[src/rtl/data_mem_responder_if.sv]
`default_nettype none
// ============================================================================
// Module      : data_mem_responder_if
// Description : Request/response bundle between a processor (master) and the
//               data memory responder (slave).
//               Request channel : req_valid/req_ready handshake carrying
//                                 req_we, req_addr (byte address), req_wdata.
//               Response channel: rsp_valid/rsp_ready handshake carrying
//                                 rsp_rdata and rsp_err.
// Revision    : 1.0 - initial release
// ============================================================================
interface data_mem_responder_if;
    logic        req_valid;
    logic        req_ready;
    logic        req_we;
    logic [31:0] req_addr;
    logic [31:0] req_wdata;
    logic        rsp_valid;
    logic        rsp_ready;
    logic [31:0] rsp_rdata;
    logic        rsp_err;

    modport master (
        output req_valid, req_we, req_addr, req_wdata, rsp_ready,
        input  req_ready, rsp_valid, rsp_rdata, rsp_err
    );

    modport slave (
        input  req_valid, req_we, req_addr, req_wdata, rsp_ready,
        output req_ready, rsp_valid, rsp_rdata, rsp_err
    );
endinterface
`default_nettype wire

[src/rtl/data_mem_responder.sv]
`default_nettype none
// ============================================================================
// Module      : data_mem_responder
// Description : Single-port word memory answering one load/store request at a
//               time after a fixed number of wait states.
// Ports       : clk    - clock, all state changes on the rising edge
//               reset  - synchronous, active-high reset
//               bus    - slave side of data_mem_responder_if
//                        (request and response handshakes)
// Parameters  : DEPTH       - number of 32-bit words (power of two, 2..1024)
//               WAIT_CYCLES - wait states between acceptance and response
//                             (0..15)
// Revision    : 1.0 - initial release
// ============================================================================
module data_mem_responder #(
    parameter int DEPTH       = 64,
    parameter int WAIT_CYCLES = 2
) (
    input  wire logic          clk,
    input  wire logic          reset,
    data_mem_responder_if.slave bus
);

    localparam int         AW          = $clog2(DEPTH);
    localparam logic [3:0] C_WAIT_LOAD = 4'(WAIT_CYCLES);

    typedef enum logic [1:0] {
        S_IDLE = 2'd0,
        S_WAIT = 2'd1,
        S_RESP = 2'd2
    } state_t;

    state_t          state_q, state_d;
    logic [3:0]      cnt_q, cnt_d;
    logic            we_q, we_d;
    logic [AW-1:0]   idx_q, idx_d;
    logic [31:0]     wdata_q, wdata_d;
    logic            err_q, err_d;
    logic [31:0]     rdata_q, rdata_d;
    logic            rsp_err_q, rsp_err_d;

    logic [31:0]     mem [DEPTH];

    logic            req_fire;
    logic            req_err;
    logic            enter_resp;
    logic            acc_we;
    logic [AW-1:0]   acc_idx;
    logic [31:0]     acc_wdata;
    logic            acc_err;
    logic            mem_wr;

    assign req_fire = bus.req_valid && (state_q == S_IDLE);

    // Misaligned byte address, or any address bit above the word index set.
    assign req_err  = (bus.req_addr[1:0] != 2'b00) ||
                      (bus.req_addr[31:AW+2] != '0);

    // With zero wait states RESP is entered on the acceptance edge itself, so
    // the memory access must use the live request rather than the latches.
    assign acc_we    = (state_q == S_IDLE) ? bus.req_we             : we_q;
    assign acc_idx   = (state_q == S_IDLE) ? bus.req_addr[AW+1:2]   : idx_q;
    assign acc_wdata = (state_q == S_IDLE) ? bus.req_wdata          : wdata_q;
    assign acc_err   = (state_q == S_IDLE) ? req_err                : err_q;

    always_comb begin
        state_d    = state_q;
        cnt_d      = cnt_q;
        we_d       = we_q;
        idx_d      = idx_q;
        wdata_d    = wdata_q;
        err_d      = err_q;
        rdata_d    = rdata_q;
        rsp_err_d  = rsp_err_q;
        enter_resp = 1'b0;

        case (state_q)
            S_IDLE: begin
                if (req_fire) begin
                    we_d    = bus.req_we;
                    idx_d   = bus.req_addr[AW+1:2];
                    wdata_d = bus.req_wdata;
                    err_d   = req_err;
                    if (C_WAIT_LOAD == 4'd0) begin
                        state_d    = S_RESP;
                        enter_resp = 1'b1;
                    end else begin
                        state_d = S_WAIT;
                        cnt_d   = C_WAIT_LOAD;
                    end
                end
            end
            S_WAIT: begin
                cnt_d = cnt_q - 4'd1;
                if (cnt_q == 4'd1) begin
                    state_d    = S_RESP;
                    enter_resp = 1'b1;
                end
            end
            S_RESP: begin
                if (bus.rsp_ready) begin
                    state_d = S_IDLE;
                end
            end
            default: begin
                state_d = S_IDLE;
            end
        endcase

        // Response payload is fixed on the edge entering RESP and then held.
        if (enter_resp) begin
            rsp_err_d = acc_err;
            rdata_d   = (acc_err || acc_we) ? 32'd0 : mem[acc_idx];
        end
    end

    assign mem_wr = enter_resp && acc_we && !acc_err;

    always_ff @(posedge clk) begin
        if (reset) begin
            state_q   <= S_IDLE;
            cnt_q     <= 4'd0;
            we_q      <= 1'b0;
            idx_q     <= '0;
            wdata_q   <= 32'd0;
            err_q     <= 1'b0;
            rdata_q   <= 32'd0;
            rsp_err_q <= 1'b0;
        end else begin
            state_q   <= state_d;
            cnt_q     <= cnt_d;
            we_q      <= we_d;
            idx_q     <= idx_d;
            wdata_q   <= wdata_d;
            err_q     <= err_d;
            rdata_q   <= rdata_d;
            rsp_err_q <= rsp_err_d;
        end
    end

    // Storage is never cleared; reset only blocks a write that would land on
    // the same edge, which abandons a store caught in flight.
    always_ff @(posedge clk) begin
        if (mem_wr && !reset) begin
            mem[acc_idx] <= acc_wdata;
        end
    end

    assign bus.req_ready = (state_q == S_IDLE);
    assign bus.rsp_valid = (state_q == S_RESP);
    assign bus.rsp_rdata = rdata_q;
    assign bus.rsp_err   = rsp_err_q;

endmodule
`default_nettype wire

[src/flat_wrapper.sv]
// flat-port wrapper written by rule: the top's interface ports become plain ports
module data_mem_responder_flat 
#(
    parameter int DEPTH       = 64,
    parameter int WAIT_CYCLES = 2
)
  (clk, reset, bus_req_valid, bus_req_we, bus_req_addr, bus_req_wdata, bus_rsp_ready, bus_req_ready, bus_rsp_valid, bus_rsp_rdata, bus_rsp_err);
  data_mem_responder_if bus_i ();
  input  wire logic clk;
  input  wire logic reset;
  input wire logic [$bits(bus_i.req_valid)-1:0] bus_req_valid;
  input wire logic [$bits(bus_i.req_we)-1:0] bus_req_we;
  input wire logic [$bits(bus_i.req_addr)-1:0] bus_req_addr;
  input wire logic [$bits(bus_i.req_wdata)-1:0] bus_req_wdata;
  input wire logic [$bits(bus_i.rsp_ready)-1:0] bus_rsp_ready;
  output wire logic [$bits(bus_i.req_ready)-1:0] bus_req_ready;
  output wire logic [$bits(bus_i.rsp_valid)-1:0] bus_rsp_valid;
  output wire logic [$bits(bus_i.rsp_rdata)-1:0] bus_rsp_rdata;
  output wire logic [$bits(bus_i.rsp_err)-1:0] bus_rsp_err;
  assign bus_i.req_valid = bus_req_valid;
  assign bus_i.req_we = bus_req_we;
  assign bus_i.req_addr = bus_req_addr;
  assign bus_i.req_wdata = bus_req_wdata;
  assign bus_i.rsp_ready = bus_rsp_ready;
  assign bus_req_ready = bus_i.req_ready;
  assign bus_rsp_valid = bus_i.rsp_valid;
  assign bus_rsp_rdata = bus_i.rsp_rdata;
  assign bus_rsp_err = bus_i.rsp_err;
  data_mem_responder #(.DEPTH(DEPTH), .WAIT_CYCLES(WAIT_CYCLES)) u_core (.clk(clk), .reset(reset), .bus(bus_i));
endmodule
[config.mk]
export PLATFORM = ihp-sg13g2
export DESIGN_NAME = data_mem_responder_flat
export DESIGN_NICKNAME = d
export VERILOG_FILES = /design/src/rtl/data_mem_responder_if.sv /design/src/rtl/data_mem_responder.sv /design/src/flat_wrapper.sv
export SDC_FILE = /design/constraint.sdc
export NUM_CORES = 2
export LEC_CHECK = 0
export BUFFER_PORTS_ARGS = -buffer_cell sg13g2_buf_2
export CAP_MARGIN = 25
export CORE_MARGIN = 20
export CORE_UTILIZATION = 40
export CTS_CLUSTER_DIAMETER = 40
export DETAILED_ROUTE_END_ITERATION = 7
export PLACE_DENSITY_LB_ADDON = 0.25
export SYNTH_ARGS = -nofsm -noshare
export SYNTH_HDL_FRONTEND = slang
export SYNTH_SLANG_ARGS = --single-unit
[constraint.sdc]
create_clock -name clk -period 4.55 [get_ports clk]
set_input_delay 0.455 -clock clk [delete_from_list [all_inputs] [get_ports clk]]
set_output_delay 0.455 -clock clk [all_outputs]
set_load 0.01 [all_outputs]
; ---- After elaboration in Yosys (flattened, before gate mapping)
; Memories as Yosys holds them, arrays and structs flattened.
; Index checks and enable logic that the tools add are counted.
; W data, S select, Z words.
[classes]
mux = 15
add_sub_neg = 1
n_reduce_logical = 15
n_eq_ne = 6
[ops]
columns = op, count
row1 = $mux W32, 2
row2 = $reduce_bool A24 Y1, 1
row3 = $pmux W4 S2, 1
row4 = $mux W1, 6
row5 = $mux W2, 3
row6 = $mux W6, 1
row7 = $pmux W2 S3, 1
row8 = $eq A4 B1 Y1 const B, 1
row9 = $logic_and A1 B1 Y1, 4
row10 = $mux W4, 1
row11 = $ne A2 B1 Y1 const B, 2
row12 = $reduce_and A2 Y1, 2
row13 = $reduce_bool A2 Y1, 2
row14 = $sub A4 B1 Y4 const B, 1
row15 = $reduce_and A3 Y1, 1
row16 = $eq A2 B1 Y1 const B, 1
row17 = $eq A2 B2 Y1 const B, 1
row18 = $logic_not A1 Y1, 2
row19 = $logic_not A2 Y1, 1
row20 = $logic_or A1 B1 Y1, 2
row21 = $ne A2 B2 Y1 const B, 1
[totals]
elab_cells = 46
mem_count = 1
inputBits = 69
ram_bits = 2048
out_inout_bits = 35
register_bits = 79
[memory_table]
columns = memory, depth, width, rd, rd_ports_with_merged_regs, write_ports, line
row1 = u_core.mem, 64, 32, 1, 0, 1, data_mem_responder.sv:42  ; logic [31:0] mem [DEPTH];

; ---- Longest topological paths before layout
[logic_depth]
depth_word = 8
mapped_depth = 16
depth_no_buf = 9

; ---- Worst setup path before layout
; OpenSTA, ideal clock, no wires.
[synth_path]
path_type = input -> register
startpoint = input bus_req_addr[2]
endpoint = memory u_core.mem[16][22]
required_ps = 4429
arrival_time_ps = 1663
n_path_buf = 6
setup_slack_ps = 2766
cell_stages = 13
setup_time_ps = 121
path_cell_list = buf_8 nor4_2 a21o_2 buf_8 and2_1 buf_8 nor2b_2 buf_8 and2_2 buf_16 buf_8 nor2_1 a21oi_2
[synth_via]
elab_chain_len = 1
[synth_rtl]
columns = element, line
row1 = "start, declared", flat_wrapper.sv:13  ; input wire logic [$bits(bus_i.req_addr)-1:0] bus_req_addr;
row2 = $mux W6, data_mem_responder.sv:62  ; assign acc_idx = (state_q == S_IDLE) ? bus.req_addr[AW+1:2] : idx_q;
row3 = "end, declared", data_mem_responder.sv:42
; Every way passes these cells.

; ---- Worst setup path in the final report
[layout_path]
startpoint = register u_core.state_q[0]
endpoint = register u_core.rdata_q[9] (netlist: u_core.bus.rsp_rdata[9])
[layout_via]
elab_chain_len = 4
elab_cells_between_ends = 9
cone_classes = 1 x eq/ne / 5 x mux / 2 x reduce/logical / 1 x memory
[layout_rtl]
columns = element, line
row1 = "start, declared", data_mem_responder.sv:33  ; state_t state_q, state_d;
row2 = "start signal, assigned", data_mem_responder.sv:130  ; state_q <= state_d;
row3 = $logic_not A2 Y1, "data_mem_responder.sv:61, data_mem_responder.sv:62, data_mem_responder.sv:64"
row4 = $mux W6 (tied with other cells), data_mem_responder.sv:62
row5 = $mem_v2 Z64 W32 or $logic_or A1 B1 Y1 (tied branches), --
row6 = $mux W32, data_mem_responder.sv:113  ; rdata_d = (acc_err || acc_we) ? 32'd0 : mem[acc_idx];
row7 = "end signal, assigned", data_mem_responder.sv:136  ; rdata_q <= rdata_d;
row8 = "end, declared", data_mem_responder.sv:39  ; logic [31:0] rdata_q, rdata_d;
; Several ways; a longest one is shown, not always the timed one.
; A chain may end at the register's enable or synchronous reset.

==> run_results.csv <==
group,metric,value,unit
run_status,outcome,"finished with violations",
run_status,violations,"max-fanout violations",
timing,hold_violations,0,
timing,setup-tns-final,0,ns
drt,drc,0,
timing,slew_headroom,0.450,
finish,layout.cells.non_filler,13167,
timing,period_share,0.822,
floorplan,die_y,715,µm
finish,final_common_cell,"nand2_1",
critical_path,endpoint_kind,"flip-flop",
timing,whs,0.203,ns
timing,drv_fanout,3,
drt,drtPass1Iterations,5,
critical_path,reg2reg_from,"u_core.state_q[0]$_SDFFE_PP0P_",
critical_path,cp_max_fo,8,
logic_synthesis,syn_area,182000,µm²
drt,drtIter0Drc,6348,
global_routing,overflow,0,
finish,most-common-layout-cells,"2219 x nand2_1, 2127 x dfrbpq_1, 2127 x tiehi",
logic_synthesis,yosys_register_bits,2127,
clock_network,insertion_delay,0.49,ns
power,p_leak,15900,nW
clock_network,cts_made_buffers,526,
global_routing,grt_pass1_vias,79494,
drt,vias,83253,
placement,place.gp.congestion,0.515,
drt,wirelength,501,mm
floorplan,fp-row-count,177,
floorplan,die_area,511000,µm²
timing,fmaxAchievable,267,MHz
global_routing,groute.usage.overall,0.121,
finish,drive_gt1_frac,0.0827,
worst_hold_path,hold_path_startpoint,"bus_req_addr[5]",
drt,wl_per_cell,38.0,µm
worst_hold_path,hold_depth,3,
drt,viasPerCell,6.32,
floorplan,pin_count,104,
placement,port_buffers,103,
power,p_per_area,246,nW/µm²
global_routing,grt_max_degree,17,
critical_path,crit_type,"reg -> reg",
logic_synthesis,yosysUniqueCellTypes,38,
drt,highest-signal-layer,"Metal5",
power,ir_drop,13700,µV
drt,ant_nets,0,
clock_network,path_clk_slew,0.02,ns
critical_path,rr_worst_depth,13,
clock_network,cts_tree,"built",
logic_synthesis,syn_avg_cell_area,19.0,µm²
timing,worst_slack,0.811,ns
logic_synthesis,synth_top_flop_cell,"dfrbpq_1",
timing,finClkSkew,0.0155,ns
worst_hold_path,hold_path_class,"in -> reg",
timing,finalCriticalPeriod,3.74,ns
clock_network,cts_resized,0,
critical_path,crit_path_start_kind,"flip-flop",
timing,rsz0062_at_grt,"false",
finish,syn_to_final_growth,21.6,%
logic_synthesis,yosysWarnings,1,
placement,dp_cells,12262,
drt,dr_wl_metal3,228,mm
job,maxCapViolCount,0,
placement,dp_slack,0.729,ns
timing,drv_slew,0,
critical_path,reg2reg_to,"u_core.bus.rsp_rdata[9]$_SDFFE_PP0P_",
clock_network,htree_levels,6,
placement,hpwl,383,mm
clock_network,cts.sinks,2127,
logic_synthesis,syn_inst,9578,
clock_network,cts_max_path_buffers,4,
floorplan,die_x,715,µm
floorplan,initial_core_util,0.403,
finish,nets,12892,
global_routing,antenna_found_initial,7,
drt,metal4_length,30.2,mm
logic_synthesis,yosysSeqAreaShare,0.573,
global_routing,grt_pass1_wl,696,mm
floorplan,taps,0,
critical_path,cp.required,4.90,ns
drt,route.layer.metal2.wl,240,mm
worst_hold_path,hold_end,"u_core.idx_q[3]$_SDFFE_PP0P_",
critical_path,r2r_slack,0.81,ns
timing,finalSetupViolCount,0,
floorplan,fp.coreArea,451000,µm²
critical_path,crit_arrival,4.09,ns
timing,worst_pin_slew,1.38,ns
clock_network,cts-root-buf,"buf_16",
## cell type report
class	instances	area, µm²
diodes	2	10.9
clock buffers	633	26900
repair buffers	1615	12800
inverters	21	127
tie cells	2127	15400
flip-flops and latches	2127	104000
clock inverters	237	1680
fillers	25346	230000
multi-input cells	6405	60100
## worst max path at each step
| stage | cells after the start | start | end |
|---|---|---|---|
| 2_1_floorplan | 13 | bus_req_addr[2] | u_core.mem[16][22]$_DFFE_PP_ |
| 3_3_place_gp | 14 | bus_req_addr[2] | u_core.bus.rsp_rdata[9]$_SDFFE_PP0P_ |
| 3_5_place_dp | 14 | bus_req_addr[2] | u_core.bus.rsp_rdata[9]$_SDFFE_PP0P_ |
| 4_1_cts | 13 | u_core.state_q[0]$_SDFFE_PP0P_ | u_core.bus.rsp_rdata[9]$_SDFFE_PP0P_ |
| 5_1_grt | 13 | u_core.state_q[0]$_SDFFE_PP0P_ | u_core.bus.rsp_rdata[9]$_SDFFE_PP0P_ |
| 6_report | 13 | u_core.state_q[0]$_SDFFE_PP0P_ | u_core.bus.rsp_rdata[9]$_SDFFE_PP0P_ |
## per-layer routing
metal,up-vias,global-route usage
Metal1,39818,-
Metal2,40046,0.283
Metal4,112,0.00629
Metal3,3277,0.203
Metal5,-,0.000607
## what timing repair did
action	in CTS	in global routing
hold buffers	33	0
setup endpoints to repair	0	0
hold endpoints to repair	33	0
setup buffers	0	0
## worst max-delay path: stages (launching register included)
cell and delay, ns:
dfrbpq_1 0.30, or2_2 0.23, buf_1 0.20, nand3_1 0.47, nand2_2 0.30, buf_1 0.38, buf_2 0.27, buf_1 0.33
buf_1 0.31, a22oi_1 0.15, nand4_1 0.11, a22oi_1 0.27, and4_1 0.19, o21ai_1 0.07
## synthesized netlist by cell type, types with 77 or more instances
cell	count	area (µm²)
nand2_1	2219	16100
dfrbpq_1	2127	104000
o21ai_1	1835	16600
a22oi_1	715	7760
buf_8	465	11000
mux2_1	427	7750
a21oi_1	335	3040
nor2_1	270	1960
buf_4	238	3450
buf_1	227	1650
nand4_1	153	1670
nand3_1	114	1030
buf_2	77	699
## state kept, by name (all words and copies together), names as in the netlist
name	flops
u_core.idx_q	6
u_core.bus.rsp_err	1
u_core.cnt_q	4
u_core.we_q	1
u_core.bus.rsp_rdata	32
u_core.wdata_q	32
u_core.mem	2048
u_core.err_q	1
u_core.state_q	2
## kinds of logic after synthesis
family | after synthesis | synth area share
other cells | 1 | 0.0000399
flops | 2127 | 0.573
buf+inv | 1045 | 0.0971
compound gates | 2983 | 0.159
simple gates | 2994 | 0.129
mux | 428 | 0.0427
## power breakdown
group / internal [mW] / switching [mW] / total [mW]
clock: 19.1 / 7.76 / 26.9
sequential: 25.5 / 0.0353 / 25.5
combinational: 0.439 / 1.54 / 1.98
total: 45.0 / 9.34 / 54.4
## metrics by stage
| stage | util | cell area [µm²] | total power, mW |
|---|---|---|---|
| after floorplan | - | 197000 | 26.9 |
| after global placement | 0.426 | 192000 | 27.6 |
| after detailed placement | 0.426 | 192000 | 27.6 |
| after CTS | 0.490 | 221000 | 54.3 |
| after global routing | 0.490 | 221000 | 55.3 |
| final | 0.490 | 221000 | 54.4 |
Note: power is estimated with default switching activity, not from simulation.
